### config.mk
export PLATFORM = ihp-sg13g2
export DESIGN_NAME = float_div
export DESIGN_NICKNAME = d
export VERILOG_FILES = /design/src/rtl/float_div_pkg.sv /design/src/rtl/float_div_mant.sv /design/src/rtl/float_div.sv
export SDC_FILE = /design/constraint.sdc
export NUM_CORES = 1
export LEC_CHECK = 0
export BUFFER_PORTS_ARGS = -buffer_cell sg13g2_buf_4
export CAP_MARGIN = 30
export CORE_ASPECT_RATIO = 0.9
export CORE_MARGIN = 20
export CORE_UTILIZATION = 40
export CTS_BUF_LIST = sg13g2_buf_16
export DETAILED_ROUTE_END_ITERATION = 12
export PLACE_DENSITY = 0.67
export SLEW_MARGIN = 10
export SYNTH_ARGS = -nofsm -noshare
export SYNTH_HDL_FRONTEND = slang
export SYNTH_SLANG_ARGS = --single-unit
### constraint.sdc
create_clock -name clk -period 5.1 [get_ports clk]
set_clock_uncertainty 0.2 [all_clocks]
set_input_delay 0.255 -clock clk [delete_from_list [all_inputs] [get_ports clk]]
set_output_delay 0.255 -clock clk [all_outputs]
set_load 0.01 [all_outputs]
### src/rtl/float_div_pkg.sv
// Shared float format macros and the package for the iterative float divider.
// The macros are the single source of the exponent all-ones and NaN/overflow
// result patterns, shared by float_mult and float_div so that results chain.
// Package contents: derived widths, FSM state type, packed operand view and
// operand classification helpers.
`ifndef FLOAT_DEFINES_SV
`define FLOAT_DEFINES_SV
`ifndef E_bit
`define E_bit 8
`endif
`ifndef F_bit
`define F_bit 23
`endif
`define EXP_ONES {(`E_bit){1'b1}}
`define NAN_RES(s) {(s), `EXP_ONES, {(`F_bit-1){1'b0}}, 1'b1}
`endif

package float_div_pkg;

  localparam int EW = `E_bit;      // exponent field width
  localparam int FW = `F_bit;      // fraction field width
  localparam int W  = EW + FW + 1; // packed float width
  localparam int MW = FW + 1;      // mantissa width including hidden 1
  localparam int XW = EW + 2;      // signed working exponent width

  typedef enum logic [1:0] {IDLE, CALC, NORM, PACK} state_t;

  typedef struct packed {
    logic          sign;
    logic [EW-1:0] exp;
    logic [FW-1:0] frac;
  } fp_t;

  function automatic logic is_special(input logic [EW-1:0] e);
    return e == `EXP_ONES;
  endfunction

  function automatic logic is_zero(input logic [EW-1:0] e);
    return e == '0;
  endfunction

endpackage

### src/rtl/float_div_mant.sv
// Iterative restoring mantissa divider.
// Ports:
//   clk, rst_n : clock, asynchronous active-low reset
//   load       : capture ma (as initial remainder) and mb, clear q and counter
//   step       : produce one quotient bit
//   ma, mb     : mantissas with hidden 1
//   q          : quotient bits shifted in MSB-first
//   last       : the step taken this cycle is the final one
module float_div_mant
  import float_div_pkg::*;
#(
  parameter int ITER = FW + 3
) (
  input  logic            clk,
  input  logic            rst_n,
  input  logic            load,
  input  logic            step,
  input  logic [MW-1:0]   ma,
  input  logic [MW-1:0]   mb,
  output logic [ITER-1:0] q,
  output logic            last
);

  localparam int CW = $clog2(ITER);
  // The remainder stays below 2*mb after each shift, so one extra bit suffices.
  localparam int RW = MW + 1;

  logic [RW-1:0] rem;
  logic [RW-1:0] rem_sub;
  logic [RW-1:0] mb_ext;
  logic [MW-1:0] mb_r;
  logic [CW-1:0] cnt;
  logic          ge;

  assign mb_ext  = {1'b0, mb_r};
  assign ge      = rem >= mb_ext;
  assign rem_sub = ge ? rem - mb_ext : rem;
  assign last    = cnt == CW'(ITER - 1);

  always_ff @(posedge clk or negedge rst_n) begin
    if (!rst_n) begin
      rem  <= '0;
      mb_r <= '0;
      q    <= '0;
      cnt  <= '0;
    end else if (load) begin
      rem  <= {1'b0, ma};
      mb_r <= mb;
      q    <= '0;
      cnt  <= '0;
    end else if (step) begin
      q    <= {q[ITER-2:0], ge};
      rem  <= rem_sub << 1;
      cnt  <= cnt + 1'b1;
    end
  end

endmodule

### src/rtl/float_div.sv
// Iterative floating-point divider: out_q = div_a / div_b.
// Fixed latency of F_bit+5 cycles from the accepting edge for every input.
// Ports:
//   clk, rst_n   : clock, asynchronous active-low reset
//   start        : request, sampled only while busy is low
//   div_a, div_b : dividend / divisor, captured on the accepting edge
//   busy         : operation in progress
//   done         : one-cycle pulse when out_q/div_zero are updated
//   out_q        : quotient, held until the next done
//   div_zero     : result came from a zero divisor
module float_div
  import float_div_pkg::*;
#(
  parameter logic [EW-1:0] E_ref = {(`E_bit-1){1'b1}},
  parameter int            ITER  = `F_bit + 3
) (
  input  logic         clk,
  input  logic         rst_n,
  input  logic         start,
  input  logic [W-1:0] div_a,
  input  logic [W-1:0] div_b,
  output logic         busy,
  output logic         done,
  output logic [W-1:0] out_q,
  output logic         div_zero
);

  localparam logic signed [XW-1:0] E_MAX = XW'((1 << EW) - 1);

  state_t state, state_nxt;
  fp_t    fa, fb;
  logic   load, step, last;
  logic [ITER-1:0] mant_q;

  logic                 sign_r, nan_r, zero_r, dz_r;
  logic signed [XW-1:0] exp_r;
  logic [FW-1:0]        frac_r;

  logic signed [XW-1:0] ea_s, eb_s, exp_calc, exp_t, exp_n;
  logic [FW-1:0]        frac_t, frac_n;
  logic [FW:0]          frac_rnd;
  logic                 rnd;

  function automatic logic [FW:0] round_half_up(input logic [FW-1:0] f, input logic r);
    return {1'b0, f} + {{FW{1'b0}}, r};
  endfunction

  function automatic logic [W-1:0] pack_result(input logic s, input logic nan,
                                               input logic zero,
                                               input logic signed [XW-1:0] e,
                                               input logic [FW-1:0] f);
    if (nan)               return `NAN_RES(s);
    if (zero || e <= 0)    return {s, {(W-1){1'b0}}};
    if (e >= E_MAX)        return `NAN_RES(s);
    return {s, e[EW-1:0], f};
  endfunction

  assign fa       = div_a;
  assign fb       = div_b;
  assign ea_s     = {2'b00, fa.exp};
  assign eb_s     = {2'b00, fb.exp};
  assign exp_calc = ea_s - eb_s + $signed({2'b00, E_ref});
  assign busy     = state != IDLE;

  float_div_mant #(.ITER(ITER)) u_mant (
    .clk   (clk),
    .rst_n (rst_n),
    .load  (load),
    .step  (step),
    .ma    ({1'b1, fa.frac}),
    .mb    ({1'b1, fb.frac}),
    .q     (mant_q),
    .last  (last)
  );

  // Normalisation: the leading 1 is in one of the top two quotient bits.
  always_comb begin
    if (mant_q[ITER-1]) begin
      frac_t = mant_q[ITER-2:2];
      rnd    = mant_q[1];
      exp_t  = exp_r;
    end else begin
      frac_t = mant_q[ITER-3:1];
      rnd    = mant_q[0];
      exp_t  = exp_r - XW'(1);
    end
    frac_rnd = round_half_up(frac_t, rnd);
    // On carry-out the low bits are already zero and the exponent absorbs it.
    frac_n   = frac_rnd[FW-1:0];
    exp_n    = frac_rnd[FW] ? exp_t + XW'(1) : exp_t;
  end

  always_comb begin
    state_nxt = state;
    load      = 1'b0;
    step      = 1'b0;
    unique case (state)
      IDLE: if (start) begin
        state_nxt = CALC;
        load      = 1'b1;
      end
      CALC: begin
        step = 1'b1;
        if (last) state_nxt = NORM;
      end
      NORM:    state_nxt = PACK;
      PACK:    state_nxt = IDLE;
      default: state_nxt = IDLE;
    endcase
  end

  always_ff @(posedge clk or negedge rst_n) begin
    if (!rst_n) state <= IDLE;
    else        state <= state_nxt;
  end

  always_ff @(posedge clk or negedge rst_n) begin
    if (!rst_n) begin
      sign_r   <= 1'b0;
      nan_r    <= 1'b0;
      zero_r   <= 1'b0;
      dz_r     <= 1'b0;
      exp_r    <= '0;
      frac_r   <= '0;
      out_q    <= '0;
      div_zero <= 1'b0;
      done     <= 1'b0;
    end else begin
      done <= 1'b0;
      case (state)
        // Capture: sign, operand classes and biased exponent difference.
        IDLE: if (start) begin
          sign_r <= fa.sign ^ fb.sign;
          nan_r  <= is_special(fa.exp) | is_zero(fb.exp);
          zero_r <= is_zero(fa.exp) | is_special(fb.exp);
          dz_r   <= is_zero(fb.exp);
          exp_r  <= exp_calc;
        end
        // Normalise and round the finished quotient.
        NORM: begin
          exp_r  <= exp_n;
          frac_r <= frac_n;
        end
        // Pack, with specials taking priority over range checks.
        PACK: begin
          done     <= 1'b1;
          out_q    <= pack_result(sign_r, nan_r, zero_r, exp_r, frac_r);
          div_zero <= dz_r;
        end
        default: ;
      endcase
    end
  end

endmodule

==> results.md, run 1 <==
* Outcome: finished with violations
* Violated checks: max-fanout violations
* Metal2 WL at 18050 um
* Largest net degree at the start of global routing at 17
* Slew margin rel. at 0.7888
* Max-fanout violation count at 1
* Nets at about 1400
* TritonCTS clock tree: done
* Final setup fails at 0
* Flops & latches, synth at 153
* Flop2flop setup slack at between 2 and 2.5 ns
* Slew @ Worst Pin at 0.5297 ns
* Worst path arrival time at around 2.7 ns
* CTS Sinks at between 150 and 200
* Starting density of the core at 0.4085
* Vias at 8457
* Post-DP HPWL at ~26000 um
* Worst-path fanout max at 8
* Post-Place Cells at approximately 1200
* Antenna violations before repair at 0
* Syn Inst Count at 1151
* Metal4 WL at 818 um
* Area grow syn2layout at 24.42%
* Final Util at 0.5083
* Vias in the first global route at 8704
* Max-cap violation count at 0
* VDD IR max at a little under 6 mV
* 1st-iter DRT viols at roughly 460
* Share of the synthesized area in the top cell type at 0.4358
* Via density at between 6 and 7
* Num ports at 102
* GRT Residual Overflow at 0
* Finished Layout Cells at around 1400
* Share of cells above drive strength 1 at 0.1185
* Avg Inst Size Synth at 14.94 um2
* Crit end category: register
* Syn nets at 1218
* Full die area at between 60000 and 70000 um2
* Clk root buf: buf_16
* Synth warn at 1
* Worst-path clk slew at around 0.020 ns
* Synth area leaders: dfrbpq_1 (44%), o21ai_1 (8.2%), xnor2_1 (4.6%)
* Syn Std Cell Area at 17200 um2
* DRC Markers at 0
* Hold Vio Cnt, Final at 0
* Crit Path Class: reg -> reg
* First-pass GRT wire length at between 50000 and 60000 um
* R2r worst-path depth at 12
* Crit path to: u_mant.rem[9]
* Inserted tap cell count at 0
* Overall Global Routing Usage at 0.07388
* WL/cell at around 25 um
* Period utilization at 0.5333
* DR pass1 iterations at 4
* Routability cong. at between 0.5 and 0.6
* Total routed wirelength at 34300 um
* PostCTS Resize Cnt at 0
* Pwr dens at a little over 300 nW/um2
* Antenna cell count at 0
* Max Slew Vio Count at 0
* CTS buffer count at between 40 and 50
* Detail Route Antenna Nets at 0
* CTS Buffer Depth at 3
* R2R Path Start: u_mant.rem[1]
* Seq/Total Area, Yosys at 0.4358
* Library cells used by synthesis at 39
* Worst Hold Class: in -> reg
* Min Clock Period, post-route at around 2.7 ns
* Die Height at around 240 um
* Worst R2R End: u_mant.rem[9]
* RSZ-0062 raised after global routing: no
* CORE AREA at ~42000 um2
* CP startpoint: u_mant.rem[1]
* Setup_tns at 0 ns
* Clk Latency, worst-skew pair at approximately 0.29 ns
* # port buffers at just over 100
* Max Fclk at about 0.37 GHz
* Metal3 WL at 15430 um
* Core Rows at just over 50
* Yosys top cell by area: dfrbpq_1
* DIE WIDTH at 258.6 um
* Worst Setup Start Kind: register
* Htree depth at 5
* CP Data Required Time at ~5 ns
* Leak Pwr at 1460 nW
* Fill count at about 2400
cells in the mapped netlist:
master and instances:
nor3_1 23, nand2_1 103, buf_4 2, and4_1 9
or3_1 5, mux2_1 26, a221oi_1 17, nor4_1 13
xnor2_1 55, or2_1 6, or2_2 1, nand3_1 69
nand2b_1 49, a21oi_1 50, nand2_2 1, nor2_1 51
or4_1 3, dfrbpq_1 153, buf_2 10, xor2_1 18
inv_1 86, mux2_2 1, a21o_1 19, o21ai_1 155
a22oi_1 61, nand3b_1 5, inv_2 1, inv_16 1
buf_1 75, buf_8 8, buf_16 2, nor2b_1 21
a21oi_2 1, nand4_1 17, and3_1 12, nor2b_2 1
nor4_2 2, nor2_2 1, and2_1 18
kinds of logic (layout without fill, tap and decap cells):
kind of cell | Yosys count | in the layout | share of synthesized area
AO/OA/AOI/OAI | 303 | 303 | 0.1758
multiplexers | 27 | 27 | 0.02859
AND/OR/NAND/NOR | 410 | 410 | 0.2136
XOR/XNOR | 73 | 73 | 0.06161
flip-flops | 153 | 153 | 0.4358
buffers and inverters | 185 | 384 | 0.08450
flip-flops by register name (all words and copies together), names as in the netlist, 2 cells and up:
register and count:
out_q 32, u_mant.q 26, u_mant.rem 25, u_mant.mb_r 24
frac_r 23, exp_r 10, u_mant.cnt 5, state 2
layer usage:
layer | GRT usage | part of all wire | vias to the layer above
Metal1 | - | - | 4494
Metal2 | 0.1800 | 0.53 | 3806
Metal3 | 0.1210 | 0.45 | 157
Metal4 | 0.0005714 | 0.024 | 0
Metal5 | 0 | 0 | -
critical path, stage by stage (launching register included):
cell and delay [ns]:
dfrbpq_1 0.31, inv_16 0.05, a221oi_1 0.18, a221oi_1 0.21, nor4_2 0.22, or3_1 0.22, a221oi_1 0.13, o21ai_1 0.28
buf_1 0.20, buf_1 0.20, nand3_1 0.13, xnor2_1 0.13, o21ai_1 0.11
area by class of cell:
cell class,instances,area (um2),share of cell area
Clock inverter,7,38.10,0.001780
Sequential cell,153,7495,0.3502
Clock buffer,49,2223,0.1039
Multi-Input combinational cell,813,8252,0.3856
Timing Repair Buffer,240,2883,0.1347
Inverter,88,509.8,0.02382
repair_timing:
action                                 CTS  global route
setup buffers                            0             0
hold buffers                            45             0
endpoints found under the hold margin   45             0
where the power goes:
part,switching (mW),total [mW],internal [mW]
Sequential,0.302,2.56,2.25
Combinational,1.17,2.12,0.947
Clock,0.497,1.89,1.39
Total,1.97,6.56,4.60
stage by stage:
step                area (um2)  setup WS (ns)  hold WS [ns]  power (mW)
global route             21400          2.198       0.01755       6.929
floorplan                17200          3.077       0.06241       4.238
global placement         18410          2.602       0.07194       4.590
finish                   21400          2.380       0.02563       6.564
CTS                      21400          2.422      0.002637       6.569
detailed placement       18410          2.436       0.07747       4.626
how the worst min path moves through the flow:
stage / startpoint / endpoint / slack [ns] / depth (start not counted)
floorplan: sign_r / sign_r / 0.06 / 2
global placement: sign_r / sign_r / 0.07 / 2
detailed placement: frac_r[8] / frac_r[8] / 0.08 / 2
CTS: div_a[13] / u_mant.rem[13] / 0.003 / 3
global route: div_a[20] / u_mant.rem[20] / 0.02 / 3
finish: div_a[13] / u_mant.rem[13] / 0.03 / 3
placed cells by master (no fill, tap or decap), drive strengths merged, types with 19 or more instances in the layout:
| master | synthesis | layout |
|---|---|---|
| buf | 97 | 244 |
| o21ai | 155 | 155 |
| dfrbpq | 153 | 153 |
| nand2 | 104 | 104 |
| inv | 88 | 95 |
| nand3 | 69 | 69 |
| a22oi | 61 | 61 |
| xnor2 | 55 | 55 |
| nor2 | 52 | 52 |
| a21oi | 51 | 51 |
| nand2b | 49 | 49 |
| dlygate4sd3 | 0 | 45 |
| mux2 | 27 | 27 |
| nor3 | 23 | 23 |
| nor2b | 22 | 22 |
| a21o | 19 | 19 |
Note: power is estimated with default switching activity, not from simulation.
==> inputs of run 2 (changes only) <==
- PLACE_DENSITY: 0.67 -> 0.7
- clock period: 5.1 -> 2.41 ns (I/O delays scaled with it)
==> results.md, run 2 (same netlist as run 1, synthesis figures left out) <==
* Final setup fails at 0 (unchanged)
* WL/cell at 25.31 um (-0.37%)
* Antenna cell count at 0 (unchanged)
* # port buffers at 101 (unchanged)
* Share of cells above drive strength 1 at 0.1223 (+0.003784)
* Total routed wirelength at 35180 um (+2.6%)
* Clk root buf: buf_16
* Pwr dens at 637.9 nW/um2 (+110%)
* Inserted tap cell count at 0 (unchanged)
* CP Data Required Time at 2.36 ns (-2.68 ns)
* Post-place setup slack at 0.1253 ns (-2.311 ns)
* Vias at 8711 (+3.0%)
* Core Rows at 51 (unchanged)
* Worst Setup Start Kind: input port
* PnR worst setup slack at 0.08895 ns (-2.291 ns)
* Overall Global Routing Usage at 0.07589 (+0.002005)
* Htree depth at 5 (unchanged)
* GRT Residual Overflow at 0 (unchanged)
* Worst Hold Class: in -> reg
* Antenna violations before repair at 0 (unchanged)
* Biggest register: out_q
* Worst-path fanout max at 6 (-2)
* Slew @ Worst Pin at 0.3728 ns (-0.1569 ns)
* Post-DP HPWL at 26430 um (+2.1%)
* Leak Pwr at 1445 nW (-1.1%)
* Max Slew Vio Count at 0 (unchanged)
* CTS Buffer Depth at 3 (unchanged)
* Most common cell after layout, fill and taps aside: o21ai_1
* VDD IR max at 9.865 mV (+65%)
* Vias in the first global route at 8898 (+2.2%)
* Slew margin rel. at 0.8513 (+0.06256)
* Worst-path clk slew at 0.02 ns (about the same)
* Num ports at 102 (unchanged)
* Crit end category: register
* DR pass1 iterations at 4 (unchanged)
* CTS buffer count at 49 (unchanged)
* CTS Sinks at 153 (unchanged)
* Max FFs per register at 32 (unchanged)
* Max Fclk at between 0.4 and 0.5 GHz
* Starting density of the core at 0.4085 (unchanged)
* Routability cong. at 0.5057 (about the same)
* Outcome: finished with violations
* RSZ-0062 raised after global routing: yes
* Violated checks: max-fanout violations
* Max-fanout violation count at 1 (unchanged)
* Largest registers: out_q x32, u_mant.q x26, u_mant.rem x25
* Largest net degree at the start of global routing at 17 (unchanged)
* Max-cap violation count at 0 (unchanged)
* Most frequent cells in the layout: o21ai_1 (155), dfrbpq_1 (152), nand2_1 (103)
* Period utilization at 0.9631
* Full die area at 61210 um2 (unchanged)
* Crit Path Class: in -> reg
* Via density at 6.267 (about the same)
* DRC Markers at 0 (unchanged)
* Clk Latency, worst-skew pair at 0.29 ns (about the same)
* Min Clock Period, post-route at roughly 2.3 ns
* First-pass GRT wire length at 55950 um (+2.7%)
* Detail Route Antenna Nets at 0 (unchanged)
* Nets at 1452 (+2.8%)
* Hold Vio Cnt, Final at 0 (unchanged)
* 1st-iter DRT viols at 511 (+12%)
* Worst path arrival time at 2.27 ns (-0.39 ns)
* Die Height at 236.7 um (unchanged)
* CORE AREA at 42100 um2 (unchanged)
* Hold_ws at 0.01790 ns (-0.007732 ns)
* DIE WIDTH at 258.6 um (unchanged)
* TritonCTS clock tree: done
* Area grow syn2layout at 27.51%
run 2: where the power goes:
part | switching [mW] | internal (mW)
sequential | 0.655 | 4.77
clock | 1.04 | 2.95
combinational | 2.49 | 2.09
run 2: repair_timing:
item                                    in CTS  in global routing
setup buffers                                0                  2
endpoints found under the setup margin       0                 14
hold endpoints to repair                    62                  0
resized for setup                            0                  1
hold buffers                                69                  0
run 2: critical path: stages:
cell           delay (ns)
dlygate4sd3_1        0.36
buf_4                0.10
nand2b_1             0.14
nand4_1              0.18
buf_1                0.11
inv_1                0.04
a221oi_1             0.04
or4_1                0.24
nor2_1               0.07
o21ai_1              0.10
a21o_1               0.17
mux2_1               0.13
dlygate4sd3_1        0.38
o21ai_1              0.09
run 2: per-stage QoR:
step                      instances   TNS [ns]  instance area [um2]  power [mW]    util
after global routing           1390  -0.005002                21930       14.77  0.5209
final                          1390          0                21930       13.99  0.5209
after detailed placement       1263          0                18530       9.870  0.4401
after global placement         1263          0                18530       9.761  0.4401
after floorplan                1151          0                17200       8.969       -
after CTS                      1388          0                21920       13.99  0.5205
run 2: routing by layer:
metal / vias to the layer above / track usage / routed length, um
Metal1: 4574 / - / -
Metal2: 3946 / 0.1861 / 18410
Metal3: 189 / 0.1238 / 15820
Metal4: 2 / 0 / 943
Metal5: - / 0 / 12
run 2: area by class of cell:
type | instances | area (um2)
inverter | 88 | 509.8
timing repair buffer | 280 | 3413
clock inverter | 7 | 38.10
multi-input combinational | 813 | 8252
sequential | 153 | 7497
fill | 2309 | 20170
clock buffer | 49 | 2223
run 2: path summary, 6_finish.rpt:
path                           startpoint            end  slack, ns  cells after the start
min reg2reg                    frac_r[16]     frac_r[16]       0.08                      2
min in group asynchronous           rst_n    u_mant.q[4]       0.23                      2
max reg2reg                u_mant.mb_r[0]  u_mant.rem[2]       0.17                     12
max                             div_b[25]       exp_r[8]       0.09                     14
min                             div_b[29]         zero_r       0.02                      4
max in group asynchronous           rst_n     frac_r[17]       1.07                      5
==> inputs of run 3 (changes only) <==
- CORE_UTILIZATION: 40 -> 54
- PLACE_DENSITY: 0.7 -> 0.87
==> results.md, run 3 (same netlist as run 1, synthesis figures left out) <==
* Antenna violations before repair at 0 (unchanged)
* Most frequent cells in the layout: o21ai_1 (155), dfrbpq_1 (152), nand2_1 (103)
* Switch share at 0.3067 (+0.008078)
* Sequential power share at 0.382 (-0.006)
* Inserted tap cell count at 0 (unchanged)
* Final instance area at 21970 um2 (+0.17%)
* Max FFs per register at 32 (unchanged)
* Htree depth at 5 (unchanged)
* Hold Vio Cnt, Final at 0 (unchanged)
* Crit Path Class: in -> reg
* Post-Place Cells at 1259 (-0.32%)
* CORE AREA at 31210 um2 (-26%)
* Vias in the first global route at 9054 (+1.8%)
* Logic pwr share at 0.337 (+0.010)
* Overall power at 14.28 mW (+2.1%)
* Nets at 1449 (-0.21%)
* WL/cell at 27.68 um (+9.4%)
* First-pass GRT wire length at 60680 um (+8.5%)
* Max-fanout violation count at 1 (unchanged)
* DRC Markers at 0 (unchanged)
* CTS buffer count at 49 (unchanged)
* Pwr dens at 650.2 nW/um2 (+1.9%)
* Via density at 6.770 (+8.0%)
* Full die area at 47750 um2 (-22%)
* TritonCTS clock tree: done
* Largest registers: out_q x32, u_mant.q x26, u_mant.rem x25
* 1st-iter DRT viols at 645 (+26%)
* Hold_ws at 0.04739 ns (+0.02948 ns)
* Min Clock Period, post-route at 2.340 ns (+0.01929 ns)
* Final setup fails at 0 (unchanged)
* Total routed wirelength at 38390 um (+9.1%)
* Core Rows at 44 (-14%)
* Worst path arrival time at 2.29 ns (+0.02 ns)
* Clock share of power at 0.281 (-0.004)
* Starting density of the core at 0.5510 (+0.1425)
* Metal2 WL at 20560 um (+12%)
* Worst-path clk slew at 0.02 ns (about the same)
* Setup_tns at 0 ns (unchanged)
* Num ports at 102 (unchanged)
* Clk Latency, worst-skew pair at 0.28 ns (about the same)
* Leak Pwr at 790.9 nW (-45%)
* CTS Sinks at 153 (unchanged)
* # port buffers at 101 (unchanged)
* Clk root buf: buf_16
* Fill count at 1313 (-43%)
* Antenna cell count at 0 (unchanged)
* Worst-path fanout max at 6 (unchanged)
* Worst Hold Class: in -> reg
* Worst Setup Start Kind: input port
* CTS Buffer Depth at 3 (unchanged)
* Max Slew Vio Count at 0 (unchanged)
* Metal4 WL at 2486 um (+160%)
* VDD IR max at 13.01 mV (+32%)
* Share of cells above drive strength 1 at 0.1255 (+0.003148)
* Metal3 WL at 15270 um (-3.5%)
* Die Height at 209.3 um (-12%)
* Overall Global Routing Usage at 0.1057 (+0.02979)
* Outcome: finished with violations
* Biggest register: out_q
* Largest net degree at the start of global routing at 17 (unchanged)
* Finished Layout Cells at 1387 (-0.22%)
* Max-cap violation count at 0 (unchanged)
* Detail Route Antenna Nets at 0 (unchanged)
* Post-DP HPWL at 26160 um (-1.0%)
* Slew @ Worst Pin at 0.4573 ns (+0.08453 ns)
* Most common cell after layout, fill and taps aside: o21ai_1
* Post-DP Area at 18550 um2 (+0.12%)
* Slew margin rel. at 0.8176 (-0.03371)
* GRT Residual Overflow at 0 (unchanged)
* Top sig layer: Metal5
* CP Data Required Time at 2.36 ns (about the same)
* DIE WIDTH at 228.1 um (-12%)
* Period utilization at 0.9711 (+0.008004)
* Violated checks: max-fanout violations
* Net switching power figure at 4.381 mW (+4.8%)
* P_int at 9.901 mW (+0.92%)
* Crit end category: register
* Routability cong. at 0.5233 (+3.5%)
* Area grow syn2layout at 27.72%
* Vias at 9390 (+7.8%)
* Max Fclk at 0.4273 GHz (-0.82%)
* DR pass1 iterations at 5 (+1)
==> run 3: worst paths after layout <==
path | slack [ns] | from | endpoint | cells past startpoint
setup / recovery | 0.07 | div_a[23] | exp_r[8] | 14
hold / removal | 0.05 | div_b[26] | exp_r[3] | 5
setup reg to reg | 0.15 | u_mant.q[25] | exp_r[4] | 12
hold reg to reg | 0.08 | frac_r[16] | frac_r[16] | 2
max in group asynchronous | 1.44 | rst_n | u_mant.q[15] | 4
min in group asynchronous | 0.06 | rst_n | u_mant.rem[23] | 2
==> run 3: power by group through the flow <==
stage	Combinational [mW]	Sequential [mW]	Clock, mW
6_report	4.82	5.45	4.01
5_1_grt	5.27	5.55	4.14
4_1_cts	4.70	5.44	4.02
2_1_floorplan	3.86	5.11	0
3_3_place_gp	4.36	5.40	0
3_5_place_dp	4.54	5.44	0
==> run 3: final cells by class <==
cell class	instances	area, um2	area share
inverter	88	509.8	0.02321
clock buffer	49	2223	0.1012
timing repair buffer	277	3436	0.1564
sequential	153	7497	0.3413
multi-input combinational	813	8265	0.3762
clock inverter	7	38.10	0.001734
==> run 3: repair_timing <==
action | in CTS | in global routing
hold endpoints to repair | 56 | 0
hold buffers | 68 | 0
endpoints found under the setup margin | 0 | 24
setup buffers | 0 | 4
gates resized for setup | 0 | 4
==> run 3: worst max-delay path, cell delays in order <==
cell           delay [ns]
dlygate4sd3_1        0.35
buf_4                0.10
xnor2_1              0.11
nand4_1              0.13
buf_2                0.11
inv_1                0.05
a221oi_1             0.04
or4_1                0.27
nor2_1               0.11
o21ai_1              0.12
a21o_1               0.16
mux2_1               0.13
dlygate4sd3_1        0.38
o21ai_1              0.09
==> run 3: metrics by stage <==
| step | utilization | setup slack [ns] |
|---|---|---|
| final | 0.7038 | 0.06966 |
| after global routing | 0.7038 | -0.01167 |
| after CTS | 0.7023 | 0.05981 |
| after detailed placement | 0.5943 | 0.08386 |
| after global placement | 0.5943 | 0.1965 |
| after floorplan | - | 0.3868 |
==> run 3: layer usage <==
metal / vias to the layer above / GRT usage
Metal5: - / 0
Metal1: 4570 / -
Metal4: 14 / 0.007421
Metal3: 464 / 0.1504
Metal2: 4342 / 0.2788
